## config.mk

```make
export PLATFORM = asap7
export DESIGN_NAME = maze_solver_ctrl
export DESIGN_NICKNAME = d
export VERILOG_FILES = /design/src/rtl/maze_solver_ctrl.sv
export SDC_FILE = /design/constraint.sdc
export NUM_CORES = 1
export LEC_CHECK = 0
export BUFFER_PORTS_ARGS = -buffer_cell BUFx4_ASAP7_75t_R
export CAP_MARGIN = 15
export CORE_UTILIZATION = 35
export CORNER = TC
export DETAILED_ROUTE_END_ITERATION = 12
export SYNTH_ARGS = -nofsm -noshare
export SYNTH_HDL_FRONTEND = slang
export SYNTH_SLANG_ARGS = --single-unit
```

## constraint.sdc

```tcl
# times in ps, capacitances in fF
create_clock -name clk -period 540 [get_ports clk]
set_input_delay 108 -clock clk [delete_from_list [all_inputs] [get_ports clk]]
set_output_delay 108 -clock clk [all_outputs]
set_load 5 [all_outputs]
```

## src/rtl/maze_solver_ctrl.sv

```systemverilog
// -----------------------------------------------------------------------------
// maze_solver_ctrl
//
// Depth-first maze solver. It drives a 16x16 one-bit maze memory, walks from
// (START_X, START_Y) toward (GOAL_X, GOAL_Y), and marks every cell it enters by
// writing 1. The current path is kept as a stack of 2-bit moves. On a dead end
// the solver pops moves to backtrack.
//
// Directions: 0 = right (x+1), 1 = down (y+1), 2 = left (x-1), 3 = up (y-1).
// Memory cell value: 0 = open, 1 = wall or already visited.
//
// Ports
//   clk         rising-edge clock
//   rst         asynchronous active-low reset
//   start       one-cycle pulse; begins a solve when idle
//   mem_rd      read strobe (memory read is combinational)
//   mem_wr      write strobe
//   mem_x/y     memory column / row address
//   mem_din     write data (1 whenever mem_wr is high)
//   mem_dout    read data from memory
//   busy        solve in progress
//   done        goal reached; held until the next start
//   fail        no path or stack overflow; held until the next start
//   path_len    current stack depth (moves on the current path)
//
// Optional build macro PATH_READOUT_EN adds a streaming readout of the solved
// path after the goal is reached:
//   path_valid  stack entry available
//   path_dir    stack entry (held stable until accepted)
//   path_ready  consumer accepts the entry
// -----------------------------------------------------------------------------
module maze_solver_ctrl #(
   parameter int unsigned START_X     = 0,
   parameter int unsigned START_Y     = 0,
   parameter int unsigned GOAL_X      = 15,
   parameter int unsigned GOAL_Y      = 15,
   parameter int unsigned STACK_DEPTH = 256
) (
   input  logic       clk,
   input  logic       rst,
   input  logic       start,
   output logic       mem_rd,
   output logic       mem_wr,
   output logic [3:0] mem_x,
   output logic [3:0] mem_y,
   output logic       mem_din,
   input  logic       mem_dout,
   output logic       busy,
   output logic       done,
   output logic       fail,
   output logic [8:0] path_len
`ifdef PATH_READOUT_EN
   ,
   output logic       path_valid,
   output logic [1:0] path_dir,
   input  logic       path_ready
`endif
);

   localparam int unsigned SP_W  = $clog2(STACK_DEPTH) + 1;
   localparam int unsigned IDX_W = (STACK_DEPTH > 1) ? $clog2(STACK_DEPTH) : 1;

   localparam logic [3:0]      START_X_C = 4'(START_X);
   localparam logic [3:0]      START_Y_C = 4'(START_Y);
   localparam logic [3:0]      GOAL_X_C  = 4'(GOAL_X);
   localparam logic [3:0]      GOAL_Y_C  = 4'(GOAL_Y);
   localparam logic [SP_W-1:0] SP_FULL   = SP_W'(STACK_DEPTH);

   typedef enum logic [2:0] {
      S_IDLE,
      S_MARK,
      S_PROBE,
      S_BACK,
      S_FINISH,
      S_FAIL
`ifdef PATH_READOUT_EN
      ,
      S_READOUT
`endif
   } state_e;

   // True when moving one step in direction d stays inside the 16x16 grid.
   function automatic logic in_bounds(input logic [3:0] x, input logic [3:0] y,
                                      input logic [1:0] d);
      case (d)
         2'd0:    in_bounds = (x != 4'd15);
         2'd1:    in_bounds = (y != 4'd15);
         2'd2:    in_bounds = (x != 4'd0);
         default: in_bounds = (y != 4'd0);
      endcase
   endfunction

   // Coordinates {x, y} after one step in direction d.
   function automatic logic [7:0] step(input logic [3:0] x, input logic [3:0] y,
                                      input logic [1:0] d);
      logic [3:0] nx;
      logic [3:0] ny;
      nx = x;
      ny = y;
      case (d)
         2'd0:    nx = x + 4'd1;
         2'd1:    ny = y + 4'd1;
         2'd2:    nx = x - 4'd1;
         default: ny = y - 4'd1;
      endcase
      return {nx, ny};
   endfunction

   state_e          state_q, state_d;
   logic [3:0]      pos_x_q, pos_x_d;
   logic [3:0]      pos_y_q, pos_y_d;
   logic [1:0]      dir_q, dir_d;
   logic [SP_W-1:0] sp_q, sp_d;
   logic            busy_q, busy_d;
   logic            done_q, done_d;
   logic            fail_q, fail_d;

   logic [1:0]      stack_q [STACK_DEPTH];
   logic            push_en;
   logic [IDX_W-1:0] push_idx;
   logic [IDX_W-1:0] pop_idx;
   logic [1:0]      pop_dir;

   logic            nb_ok;
   logic [3:0]      nb_x, nb_y;
   logic [3:0]      bk_x, bk_y;
   logic            sample;

`ifdef PATH_READOUT_EN
   logic [SP_W-1:0] rd_idx_q, rd_idx_d;
`endif

   assign push_idx = sp_q[IDX_W-1:0];
   assign pop_idx  = IDX_W'(sp_q - SP_W'(1));
   assign pop_dir  = stack_q[pop_idx];

   assign nb_ok        = in_bounds(pos_x_q, pos_y_q, dir_q);
   assign {nb_x, nb_y} = step(pos_x_q, pos_y_q, dir_q);
   // Backtracking undoes a move: the opposite direction is d with bit 1 flipped.
   assign {bk_x, bk_y} = step(pos_x_q, pos_y_q, pop_dir ^ 2'd2);
   // An out-of-bounds neighbour is never read and behaves like a wall.
   assign sample       = nb_ok ? mem_dout : 1'b1;

   // NOTE: every signal assigned in this block gets a default first, so no
   // path through the case statement can leave one unassigned and infer a latch.
   always_comb begin
      state_d = state_q;
      pos_x_d = pos_x_q;
      pos_y_d = pos_y_q;
      dir_d   = dir_q;
      sp_d    = sp_q;
      busy_d  = busy_q;
      done_d  = done_q;
      fail_d  = fail_q;
      push_en = 1'b0;
      mem_rd  = 1'b0;
      mem_wr  = 1'b0;
      mem_x   = 4'd0;
      mem_y   = 4'd0;
      mem_din = 1'b0;
`ifdef PATH_READOUT_EN
      rd_idx_d = rd_idx_q;
`endif

      case (state_q)
         S_IDLE: begin
            if (start) begin
               pos_x_d = START_X_C;
               pos_y_d = START_Y_C;
               dir_d   = 2'd0;
               sp_d    = '0;
               done_d  = 1'b0;
               fail_d  = 1'b0;
               busy_d  = 1'b1;
               state_d = S_MARK;
            end
         end

         S_MARK: begin
            mem_wr  = 1'b1;
            mem_din = 1'b1;
            mem_x   = pos_x_q;
            mem_y   = pos_y_q;
            if (pos_x_q == GOAL_X_C && pos_y_q == GOAL_Y_C) state_d = S_FINISH;
            else                                            state_d = S_PROBE;
         end

         S_PROBE: begin
            if (nb_ok) begin
               mem_rd = 1'b1;
               mem_x  = nb_x;
               mem_y  = nb_y;
            end
            if (!sample) begin
               if (sp_q == SP_FULL) begin
                  state_d = S_FAIL;
               end else begin
                  push_en = 1'b1;
                  sp_d    = sp_q + SP_W'(1);
                  pos_x_d = nb_x;
                  pos_y_d = nb_y;
                  dir_d   = 2'd0;
                  state_d = S_MARK;
               end
            end else if (dir_q != 2'd3) begin
               dir_d = dir_q + 2'd1;
            end else begin
               state_d = S_BACK;
            end
         end

         S_BACK: begin
            if (sp_q == '0) begin
               state_d = S_FAIL;
            end else begin
               sp_d    = sp_q - SP_W'(1);
               pos_x_d = bk_x;
               pos_y_d = bk_y;
               // A popped "up" move has no untried direction left at the parent.
               if (pop_dir != 2'd3) begin
                  dir_d   = pop_dir + 2'd1;
                  state_d = S_PROBE;
               end
            end
         end

         S_FINISH: begin
            done_d = 1'b1;
            busy_d = 1'b0;
`ifdef PATH_READOUT_EN
            rd_idx_d = '0;
            state_d  = S_READOUT;
`else
            state_d  = S_IDLE;
`endif
         end

         S_FAIL: begin
            fail_d  = 1'b1;
            busy_d  = 1'b0;
            state_d = S_IDLE;
         end

`ifdef PATH_READOUT_EN
         S_READOUT: begin
            if (rd_idx_q == sp_q) begin
               state_d = S_IDLE;
            end else if (path_ready) begin
               rd_idx_d = rd_idx_q + SP_W'(1);
               if (rd_idx_q + SP_W'(1) == sp_q) state_d = S_IDLE;
            end
         end
`endif

         default: state_d = S_IDLE;
      endcase
   end

   // NOTE: state registers use non-blocking assignments so every flop samples
   // the values from before the clock edge, independent of statement order.
   always_ff @(posedge clk or negedge rst) begin
      if (!rst) begin
         state_q <= S_IDLE;
         pos_x_q <= 4'd0;
         pos_y_q <= 4'd0;
         dir_q   <= 2'd0;
         sp_q    <= '0;
         busy_q  <= 1'b0;
         done_q  <= 1'b0;
         fail_q  <= 1'b0;
`ifdef PATH_READOUT_EN
         rd_idx_q <= '0;
`endif
      end else begin
         state_q <= state_d;
         pos_x_q <= pos_x_d;
         pos_y_q <= pos_y_d;
         dir_q   <= dir_d;
         sp_q    <= sp_d;
         busy_q  <= busy_d;
         done_q  <= done_d;
         fail_q  <= fail_d;
`ifdef PATH_READOUT_EN
         rd_idx_q <= rd_idx_d;
`endif
      end
   end

   // NOTE: the path stack has no reset; entries above sp are never read, so
   // clearing them would only cost a reset tree on a large array.
   always_ff @(posedge clk) begin
      if (push_en) stack_q[push_idx] <= dir_q;
   end

   assign busy     = busy_q;
   assign done     = done_q;
   assign fail     = fail_q;
   assign path_len = 9'(sp_q);

`ifdef PATH_READOUT_EN
   assign path_valid = (state_q == S_READOUT) && (rd_idx_q != sp_q);
   assign path_dir   = stack_q[rd_idx_q[IDX_W-1:0]];
`endif

endmodule

```

After elaboration in Yosys (flattened, before gate mapping)
Memory sizes are Yosys's and may differ from the RTL's.
Index checks and enable logic that the tools add are counted.
- flip-flop bits (word level): 25
- memory bits (writable): 512
- bits of input ports: 4
- output and inout bits: 23
- word-level logic and storage cells: 119
- memories: 1
- add/subtract/negate cells: 8
- eq/ne operators: 27
- muxes and demuxes: 52
- bitwise gates (word level): 1
- reductions and logical operators: 22
- memory list (memory ; depth ; width ; rd ports ; clocked after memory_dff ; write ports ; line ; RTL):
    stack_q ; 256 ; 2 ; 1 ; 0 ; 1 ; 118 ; logic [1:0] stack_q [STACK_DEPTH];
- operators by type and width (operator ; number):
    $pmux W4 S2 ; 6
    $mux W4 ; 9
    $mux W9 ; 4
    $pmux W9 S3 ; 1
    $pmux W4 S3 ; 2
    $mux W3 ; 7
    $reduce_and A6 Y1 ; 3
    $ne A2 B2 Y1 const B ; 8
    $mux W2 ; 6
    $ne A3 B3 Y1 const B ; 4
    $pmux W3 S4 ; 1
    $mux W1 ; 11
    $add A9 B1 Y9 const B ; 1
    $eq A9 B9 Y1 const B ; 1
    $logic_not A9 Y1 ; 1
    $sub A9 B1 Y9 const B ; 1
    $add A4 B1 Y4 const B ; 2
    $eq A4 B4 Y1 const B ; 2
    $ne A4 B4 Y1 const B ; 2
    $reduce_bool A4 Y1 ; 2
    $sub A4 B1 Y4 const B ; 2
    $eq A3 B2 Y1 const B ; 2
    $eq A3 B3 Y1 const B ; 2
    $pmux W1 S2 ; 3
    other kinds (17) ; 27

Depth between registers and ports, before layout
Gate-level depths: netlist (run 1).
An unclocked memory read counts as a cell.
- depth after elaboration: 8
- mapped depth: 14
- gate-level depth less buffers: 11

Worst setup path after synthesis (run 1)
Ideal clock, no wire load.
- path kind: flip-flop to flip-flop
- start: reg sp_q[2], in the netlist path_len[2]
- end: reg pos_x_q[1]
- library setup time: 8.5 ps
- arrival: 455.1 ps
- required time: 531.5 ps
- slack: 76.4 ps
- cell stages (with the launch flop): 13
- path buffers: 1
- clock period less this slack: 463.6 ps
- cells stage by stage: DFFASRHQNx1 INVx1 XNOR2x1 BUFx4f OR3x1 AO21x1 OA211x2 AO32x1 OA221x2 AO21x2 XNOR2x1 AO32x1 AO22x2
- word-level cells in the longest chain between the ends: 7
- elaborated cells on any way between the ends: 14
- classes of those cells: 1 x add/sub; 5 x eq/ne; 3 x mux; 1 x bitwise; 3 x reduce/logical; 1 x memory
- ends and longest elaborated chain (element ; line ; RTL):
    start, declared ; 113 ; logic [SP_W-1:0] sp_q, sp_d;
    start signal, assigned ; 279 ; sp_q <= sp_d;
    $sub A9 B1 Y9 ; n/a ;
    $mem_v2 Z256 W2 ; n/a ;
    $not A1 Y1 (no line) ; n/a ;
    $eq A2 B2 Y1 / $logic_not A2 Y1 (equally long branches) ; 100 ; case (d)
    $pmux W4 S2 ; 100 ;
    $mux W4 ; 213 ; if (sp_q == '0) begin
    $pmux W4 S3 ; 165 ; case (state_q)
    end signal, assigned ; 276 ; pos_x_q <= pos_x_d;
    end, declared ; 110 ; logic [3:0] pos_x_q, pos_x_d;
Parallel ways exist; a longest one is shown, timed or not. The select of a mux whose other input is x is not followed.
A chain may end at the register's enable or synchronous reset.

Final worst setup path (run 1)
- start: reg sp_q[1], in the netlist path_len[1]
- end: reg pos_x_q[1]
Same word-level chain as after synthesis.

==> flow_summary_export.csv, run 1 <==
group,metric,value,unit
sta,fmax,1.82,GHz
yosys,synth_common_cells,"DFFHQNx1 (512), NAND2x1 (501), AND3x1 (350), AOI21x1 (299), BUFx2 (282)",
floorplanning,die_area,1330,µm²
clock_tree,clkLatencyLatePin,107,ps
worst_setup_path,critPathRequiredTime,637,ps
yosys,yosysSeqAreaShare,38.2,%
clock_tree,clockBufferDepth,3,
worst_setup_path,worstSetupStartpointType,"register",
final_layout,finalNetCount,3243,
placed_design,gp_congestion,0.562,
worst_setup_path,path_max_fanout,74,
power,internal_power,2700,µW
final_layout,multi_input_area,223,µm²
final_layout,layout-drive-gt1-share,24.3,%
power,swShare,39.6,%
power,p_comb_share,48.9,%
drt,firstDrtPassIters,4,
worst_setup_path,crit_arrival,645,ps
run_status,violations,"slew limit, setup timing",
global_route,grt_pass1_vias,25489,
drt,drtIter0Drc,663,
floorplanning,io-pin-count,27,
sta,clock_skew,12.4,ps
sta,layout_setup_ws,-8.28,ps
sta,final_max_slew_viol_count,86,
power,powerDensity,10300,nW/µm²
final_layout,antennaDiodeCount,0,
floorplanning,num_rows,127,
drt,postRouteAntennaNets,0,
yosys,yosysWarnings,1,
clock_tree,cts.htree.levels,1,
drt,via_count,29643,
sta,rsz0062_at_grt,"false",
drt,wl_per_cell,2.79,µm
hold_path,hold_path.class,"in2async",
yosys,synth_cells,3347,
clock_tree,clock_sinks,537,
drt,viasPerCell,8.28,
floorplanning,die_x,36.5,µm
placed_design,portBuffers,26,
floorplanning,coreArea,1180,µm²
power,pwr-share-seq,30.7,%
clock_tree,path_clk_slew,17,ps
yosys,synth_top_cell_area_share,35.9,%
global_route,grt_pass1_wl,14900,µm
yosys,ys_types,44,
final_layout,final_util,36.6,%
yosys,syn_area,416,µm²
power,p_total,4470,µW
power,ir_drop,5.74,mV
floorplanning,die_y,36.5,µm
worst_setup_path,reg2reg_depth,13,
yosys,ys_seq_elements,537,
run_status,status,"finished with violations",
worst_setup_path,cp-end-kind,"register",
yosys,async_flop_share,4.66,%
global_route,grt_use_total,8.81,%
power,pwr-share-clk,20.4,%
placed_design,pre_cts_slack,3.22,ps
global_route,grt_max_degree,146,
flow_run,cap_violations,0,
yosys,ys.flop_type,"DFFHQNx1",
sta,fin_crit,548,ps
power,p_leak,0.418,µW
final_layout,syn_to_final_growth,3.98,%
drt,drc,0,
worst_setup_path,path_class,"reg2reg",
sta,max-slew-margin-rel,-22.7,%
sta,hold_viol,0,
sta,setup_viol,4,
clock_tree,clockRootBuffer,"BUFx8",
final_layout,n_fill_cell,5576,
clock_tree,cts_tree,"built",
power,switchingPower,1770,µW
yosys,synth.area.top_cells,"DFFHQNx1 (36%), NAND2x1 (11%), AOI21x1 (8.4%), AND3x1 (7.4%), AO21x1 (5.8%)",
final_layout,ff_latch_area,159,µm²
sta,final.setup.tns,-16.5,ps
drt,drt-total-wl,9980,µm
sta,whs,13.5,ps
sta,tightest_slew,393,ps
sta,fin_crit_sh,102,%
global_route,gr-total-overflow,0,
floorplanning,start_util,35.2,%
yosys,yosysTopAreaCell,"DFFHQNx1",
clock_tree,cts-buffers-inserted,31,
placed_design,hpwl,6240,µm
clock_tree,cts_hold_buf,0,
yosys,synth_area_per_cell,0.124,µm²
yosys,synth_most_common_cell,"DFFHQNx1",
## placed cells by master, fill, tap and decap left out, types with 14 or more instances in the layout
master,n
DFFHQNx1,512
DFFASRHQNx1,25
NAND2x1,500
AO221x1,19
BUFx16f,28
OR3x1,139
XNOR2x2,14
AOI21x1,299
OA21x2,235
AND3x1,350
BUFx3,87
AO32x1,34
TIEHIx1,25
AO21x1,275
OA211x2,186
NOR2x1,22
INVx1,208
AND2x2,96
BUFx4,27
BUFx6f,38
## critical path, stage by stage (launching register included)
cell         delay [ps]
DFFASRHQNx1          72
BUFx3                28
BUFx6f               19
BUFx10               31
OA211x2              61
OR3x1                31
AND3x1               17
OR3x1                34
AO21x1               31
OA221x2              43
AO21x2               40
XNOR2x1              28
AO32x1               33
AO22x2               26
## state kept, by name, summed over array words and instances, names as in the netlist
signal    count
pos_y_q       4
done          1
pos_x_q       4
busy          1
state_q       3
path_len      9
fail          1
dir_q         2
stack_q     512
## power groups by stage
stage                     combinational (µW)  sequential, µW  clock, µW
after global placement                  2160            1420          0
final                                   2190            1380        910
after global routing                    2270            1380        951
after detailed placement                2160            1420          0
after floorplan                         1780            1400          0
after CTS                               2180            1380        917
## layout make-up
class,instances,area share (%)
multi-input cells,2268,51.6
tie cells,25,0.253
clock inverters,5,0.0977
flip-flops and latches,537,36.7
repair buffers,161,4.15
inverters,215,2.20
clock buffers,50,2.87
well taps,318,2.14
## layer usage
layer  routed length (µm)  share of wire (%)  vias up  track usage, %
M1                      -                  -    11256               -
M2                   4220                 42    16904            22.6
M3                   4840                 49     1400            17.9
M4                    791                7.9       83            1.16
M5                    122                1.2        0           0.963
M6                      0                  0        0               0
M7                      0                  0        -               0
## stage by stage
step	instance area, µm²	cells
6_report	433	3579
5_1_grt	433	3579
4_1_cts	432	3576
3_5_place_dp	419	3515
3_3_place_gp	419	3515
2_1_floorplan	417	3371
## cell families (layout without fill, tap and decap cells)
kind of cell	after synthesis	count (layout)	share of synthesized area, %
xor+xnor	24	24	0.939
flops	537	537	38.2
buf+inv	541	431	8.22
compound gates	1091	1091	28.2
other cells	1	25	0.0105
simple gates	1153	1153	24.5
## timing repair
item	in CTS	in global routing
setup buffers	6	4
endpoints found under the setup margin	7	4
gates resized for setup	4	2
pin swaps	1	1
## path summary, 6_finish.rpt
kind,start,to,slack [ps]
max in group asynchronous,rst,path_len[3],493
setup / recovery,path_len[1],pos_x_q[1],-8
hold / removal,rst,pos_y_q[1],14
min in group clk,stack_q[104][1],stack_q[104][1],51
hold reg to reg,stack_q[104][1],stack_q[104][1],51
setup reg to reg,path_len[1],pos_x_q[1],-8
Note: power is estimated with default switching activity, not from simulation.
==> run 2: changes to the inputs <==
==> constraint.sdc (replaced) <==
# times in ps, capacitances in fF
create_clock -name clk -period 520 [get_ports clk]
set_input_delay 104 -clock clk [delete_from_list [all_inputs] [get_ports clk]]
set_output_delay 104 -clock clk [all_outputs]
set_load 5 [all_outputs]
==> flow_summary_export.csv, run 2 (synthesized netlist as in run 1, its figures left out) <==
group,metric,value,unit
run_status,status,"finished with violations",
run_status,violations,"setup timing",
sta,clock_skew,12.2,ps
placed_design,portBuffers,26,
final_layout,final_util,37.0,%
worst_setup_path,critical_path_buf_inv_count,2,
floorplanning,num_rows,127,
power,ir_drop,5.31,mV
clock_tree,path_clk_slew,18,ps
sta,fin_crit_sh,101,%
sta,max-slew-margin-rel,27.9,%
worst_setup_path,path_delay_family,"compound AO/OA/AOI/OAI gates",
final_layout,multi_input_area,223,µm²
floorplanning,die_area,1330,µm²
drt,via_count,29647,
final_layout,syn_to_final_growth,5.11,%
worst_setup_path,cp_cell_sequence,"BUFx6f > AND3x2 > XNOR2x2 > BUFx6f > OR3x1 > AND3x1 > OR3x1 > AO32x1 > OA221x2 > AO21x2 > XNOR2x1 > AO32x1 > AO22x2",
drt,wl_m3,4860,µm
worst_setup_path,worstSetupStartpointType,"register",
sta,setup_viol,3,
placed_design,pre_cts_slack,-8.22,ps
global_route,grt_pass1_wl,14800,µm
final_layout,ff_latch_area,159,µm²
placed_design,placed_area,421,µm²
final_layout,finalNetCount,3275,
final_layout,largest_reg_flops,512,
clock_tree,clkLatencyLatePin,107,ps
final_layout,layout_commonest_cell,"DFFHQNx1",
worst_setup_path,slowest_stage,"DFFASRHQNx1",
final_layout,top_register,"stack_q",
worst_setup_path,reg2reg_depth,13,
worst_setup_path,cp-end-kind,"register",
final_layout,layout_common_cells,"DFFHQNx1 (512), NAND2x1 (501), AND3x1 (350), AOI21x1 (299), AO21x1 (275)",
flow_run,cap_violations,0,
sta,hold_viol,0,
floorplanning,io-pin-count,27,
sta,rsz0062_at_grt,"true",
clock_tree,cts_tree,"built",
placed_design,gp_congestion,0.580,
sta,final_max_slew_viol_count,0,
floorplanning,die_x,36.5,µm
placed_design,hpwl,6300,µm
global_route,gr-total-overflow,0,
floorplanning,coreArea,1180,µm²
drt,postRouteAntennaNets,0,
sta,whs,23.9,ps
drt,highest_layer,"M5",
clock_tree,cts-buffers-inserted,31,
worst_setup_path,path_class,"reg2reg",
final_layout,antennaDiodeCount,0,
sta,fmax,1.91,GHz
floorplanning,start_util,35.2,%
hold_path,hold_path.class,"in2async",
global_route,grt_max_degree,120,
worst_setup_path,slowest_delay,67,ps
global_route,grt_pass1_vias,25669,
drt,drc,0,
final_layout,layout-drive-gt1-share,25.1,%
clock_tree,clockRootBuffer,"BUFx8",
worst_setup_path,crit_arrival,620,ps
power,powerDensity,10900,nW/µm²
drt,wl_per_cell,2.74,µm
drt,wirelength_m2,4150,µm
clock_tree,clock_sinks,537,
sta,fin_crit,523,ps
power,p_leak,0.424,µW
clock_tree,cts.htree.levels,1,
drt,firstDrtPassIters,4,
worst_setup_path,worst-path-stages,13,
final_layout,n_fill_cell,5487,
worst_setup_path,critPathRequiredTime,618,ps
drt,drtIter0Drc,653,
sta,tightest_slew,231,ps
final_layout,design_area,437,µm²
drt,m4_wirelength,804,µm
worst_setup_path,path_max_fanout,13,
drt,drt-total-wl,9910,µm
global_route,grt_use_total,8.76,%
drt,viasPerCell,8.21,
floorplanning,die_y,36.5,µm
sta,layout_setup_ws,-2.62,ps
power,p_total,4750,µW
clock_tree,clockBufferDepth,3,
[run 2: worst paths after layout]
path | from | to | slack, ps
max in group asynchronous | rst | path_len[7] | 465
max reg2reg | path_len[1] | pos_x_q[1] | -3
min | rst | pos_y_q[0] | 24
max | path_len[1] | pos_x_q[1] | -3
min in group clk | mem_dout | state_q[2] | 50
min reg2reg | stack_q[120][1] | stack_q[120][1] | 51
[run 2: where the power goes]
part | internal, µW | switching, µW
Clock | 502 | 454
Combinational | 1020 | 1350
Sequential | 1360 | 65.3
[run 2: per-layer routing]
metal  vias up  track usage [%]
M1       11323                -
M2       16804             22.3
M3        1452             18.0
M4          68             1.35
M5           0            0.789
M6           0                0
M7           -                0
[run 2: worst reg2reg max path: cells and delay by family (launching register included)]
family	cells	stage delay [ps]
AO/OA/AOI/OAI	5	191
XOR/XNOR	2	74
buffers and inverters	2	52
flip-flops	1	67
AND/OR/NAND/NOR	4	134
[run 2: what timing repair did]
item,4_1_cts,5_1_grt
endpoints found under the hold margin,3,0
setup endpoints to repair,19,140
pin swaps,4,4
resized for setup,9,19
setup buffers,13,7
cloned,0,2
hold buffers,1,0
[run 2: cell type report]
class	count	share of cell area [%]
Clock buffer	47	2.80
Tap cell	318	2.12
Sequential cell	537	36.3
Multi-Input combinational cell	2268	51.1
Tie cell	25	0.250
Inverter	215	2.18
Clock inverter	10	0.307
Timing Repair Buffer	193	4.95
[run 2: stage by stage]
step | TNS [ps] | instances
2_1_floorplan | 0 | 3371
6_report | -3.73 | 3613
4_1_cts | 0 | 3604
3_3_place_gp | -17.9 | 3534
3_5_place_dp | -26.1 | 3534
5_1_grt | -27.4 | 3613
==> run 3: changes to the inputs <==
--- a/config.mk
+++ b/config.mk
@@ -7,9 +7,10 @@
 export LEC_CHECK = 0
 export BUFFER_PORTS_ARGS = -buffer_cell BUFx4_ASAP7_75t_R
 export CAP_MARGIN = 15
-export CORE_UTILIZATION = 35
+export CORE_UTILIZATION = 28
 export CORNER = TC
 export DETAILED_ROUTE_END_ITERATION = 12
+export PLACE_DENSITY_LB_ADDON = 0.15
 export SYNTH_ARGS = -nofsm -noshare
 export SYNTH_HDL_FRONTEND = slang
 export SYNTH_SLANG_ARGS = --single-unit
==> flow_summary_export.csv, run 3 (synthesized netlist as in run 1, its figures left out) <==
group,metric,value,unit
global_route,grt_pass1_wl,16700,µm
run_status,status,"finished with violations",
floorplanning,io-pin-count,27,
placed_design,post-place-cells,3589,
sta,rsz0062_at_grt,"true",
clock_tree,cts_hold_buf,0,
sta,fin_crit_sh,101,%
sta,fin_crit,524,ps
drt,via_count,29823,
global_route,gr-total-overflow,0,
final_layout,n_fill_cell,6772,
clock_tree,clockRootBuffer,"BUFx8",
sta,max-slew-margin-rel,18.6,%
final_layout,antennaDiodeCount,0,
worst_setup_path,critPathRequiredTime,609,ps
worst_setup_path,path_max_fanout,48,
floorplanning,die_y,40.5,µm
worst_setup_path,slowest_stage,"DFFASRHQNx1",
sta,final_max_slew_viol_count,0,
clock_tree,cts.htree.levels,2,
final_layout,layout-drive-gt1-share,25.4,%
floorplanning,die_area,1640,µm²
floorplanning,die_x,40.5,µm
clock_tree,clockBufferDepth,3,
global_route,grt_pass1_vias,26011,
worst_setup_path,slowest_delay,71,ps
drt,firstDrtPassIters,4,
sta,layout_setup_ws,-4.45,ps
final_layout,layout_common_cells,"DFFHQNx1 (512), NAND2x1 (499), AND3x1 (348), AOI21x1 (299), AO21x1 (275)",
placed_design,hpwl,7580,µm
final_layout,finalNetCount,3285,
flow_run,cap_violations,0,
drt,drt-total-wl,11600,µm
drt,drtIter0Drc,576,
clock_tree,cts_tree,"built",
drt,m4_wirelength,481,µm
drt,viasPerCell,8.15,
global_route,grt_max_degree,107,
run_status,violations,"setup timing",
sta,setup_viol,3,
hold_path,hold_path.class,"in2async",
clock_tree,clkLatencyLatePin,97,ps
placed_design,portBuffers,26,
drt,drc,0,
final_layout,fin_cells,3661,
sta,hold_viol,0,
sta,tightest_slew,261,ps
placed_design,gp_congestion,0.556,
floorplanning,start_util,28.2,%
clock_tree,clock_sinks,537,
final_layout,top_register,"stack_q",
final_layout,layout_commonest_cell,"DFFHQNx1",
drt,wl_m3,5600,µm
sta,clock_skew,9.73,ps
power,ir_drop,5.76,mV
final_layout,syn_to_final_growth,5.58,%
worst_setup_path,cp_cell_sequence,"BUFx6f > BUFx10 > NAND2x2 > OA211x2 > OR3x1 > AO21x1 > AND5x1 > OA33x2 > OA221x2 > AO21x2 > XNOR2x1 > AO32x1 > AO22x2",
clock_tree,cts-buffers-inserted,35,
worst_setup_path,path_class,"reg2reg",
worst_setup_path,cp-end-kind,"register",
power,powerDensity,11000,nW/µm²
drt,postRouteAntennaNets,0,
placed_design,pre_cts_slack,0.823,ps
sta,final.setup.tns,-7.63,ps
worst_setup_path,worstSetupStartpointType,"register",
sta,fmax,1.91,GHz
power,p_leak,0.426,µW
floorplanning,num_rows,142,
drt,wirelength_m2,5410,µm
drt,wl_per_cell,3.18,µm
floorplanning,coreArea,1480,µm²
clock_tree,path_clk_slew,17,ps
final_layout,largest_reg_flops,512,
global_route,grt_use_total,8.24,%
worst_setup_path,crit_arrival,614,ps
placed_design,placed_area,423,µm²
final_layout,design_area,439,µm²
## run 3: per-stage QoR
stage | hold slack [ps] | total power [µW] | utilization, %
floorplan | 50.2 | 3310 | -
global placement | 51.5 | 3840 | 28.7
detailed placement | 51.8 | 3830 | 28.7
CTS | 7.47 | 4840 | 29.7
global route | 8.91 | 5010 | 29.8
finish | 18.4 | 4850 | 29.8
## run 3: worst paths after layout
check                                from              to  slack (ps)  depth (start not counted)
setup / recovery              path_len[1]      pos_x_q[1]          -4                         13
hold reg to reg            stack_q[52][1]  stack_q[52][1]          51                          1
min in group clk           stack_q[52][1]  stack_q[52][1]          51                          1
setup reg to reg              path_len[1]      pos_x_q[1]          -4                         13
hold / removal                        rst      pos_x_q[3]          18                          1
max in group asynchronous             rst     path_len[2]         472                          1
## run 3: metal layers
metal,global-route usage [%],share of wire (%)
M2,21.4,46
M3,16.6,48
M4,1.04,4.1
M5,0.917,1.2
M6,0,0
M7,0,0
## run 3: repair_timing
| item | in CTS | in global routing |
|---|---|---|
| setup endpoints to repair | 10 | 42 |
| setup buffers | 4 | 8 |
| pin swaps | 0 | 13 |
| gates resized for setup | 13 | 15 |
## run 3: where the power goes
group / internal, µW / switching, µW / total [µW]
Sequential: 1360 / 62.1 / 1430
Clock: 531 / 474 / 1010
Combinational: 1030 / 1400 / 2420
Total: 2920 / 1930 / 4850
## run 3: final cells by class
cell class              count  area, µm²  area share, %
repair buffers            199       21.6           4.93
multi-input cells        2268        224           50.9
tie cells                  25       1.09          0.249
clock buffers              50       13.0           2.96
clock inverters            11       1.15          0.262
inverters                 215       9.59           2.18
flip-flops and latches    537        159           36.1
well taps                 356       10.4           2.36
## run 3: critical path: cells and delay by family, from the launching register on
kind | cells | cell delay, ps
buf+inv | 2 | 62
xor+xnor | 1 | 28
compound gates | 7 | 239
simple gates | 3 | 79
flops | 1 | 71
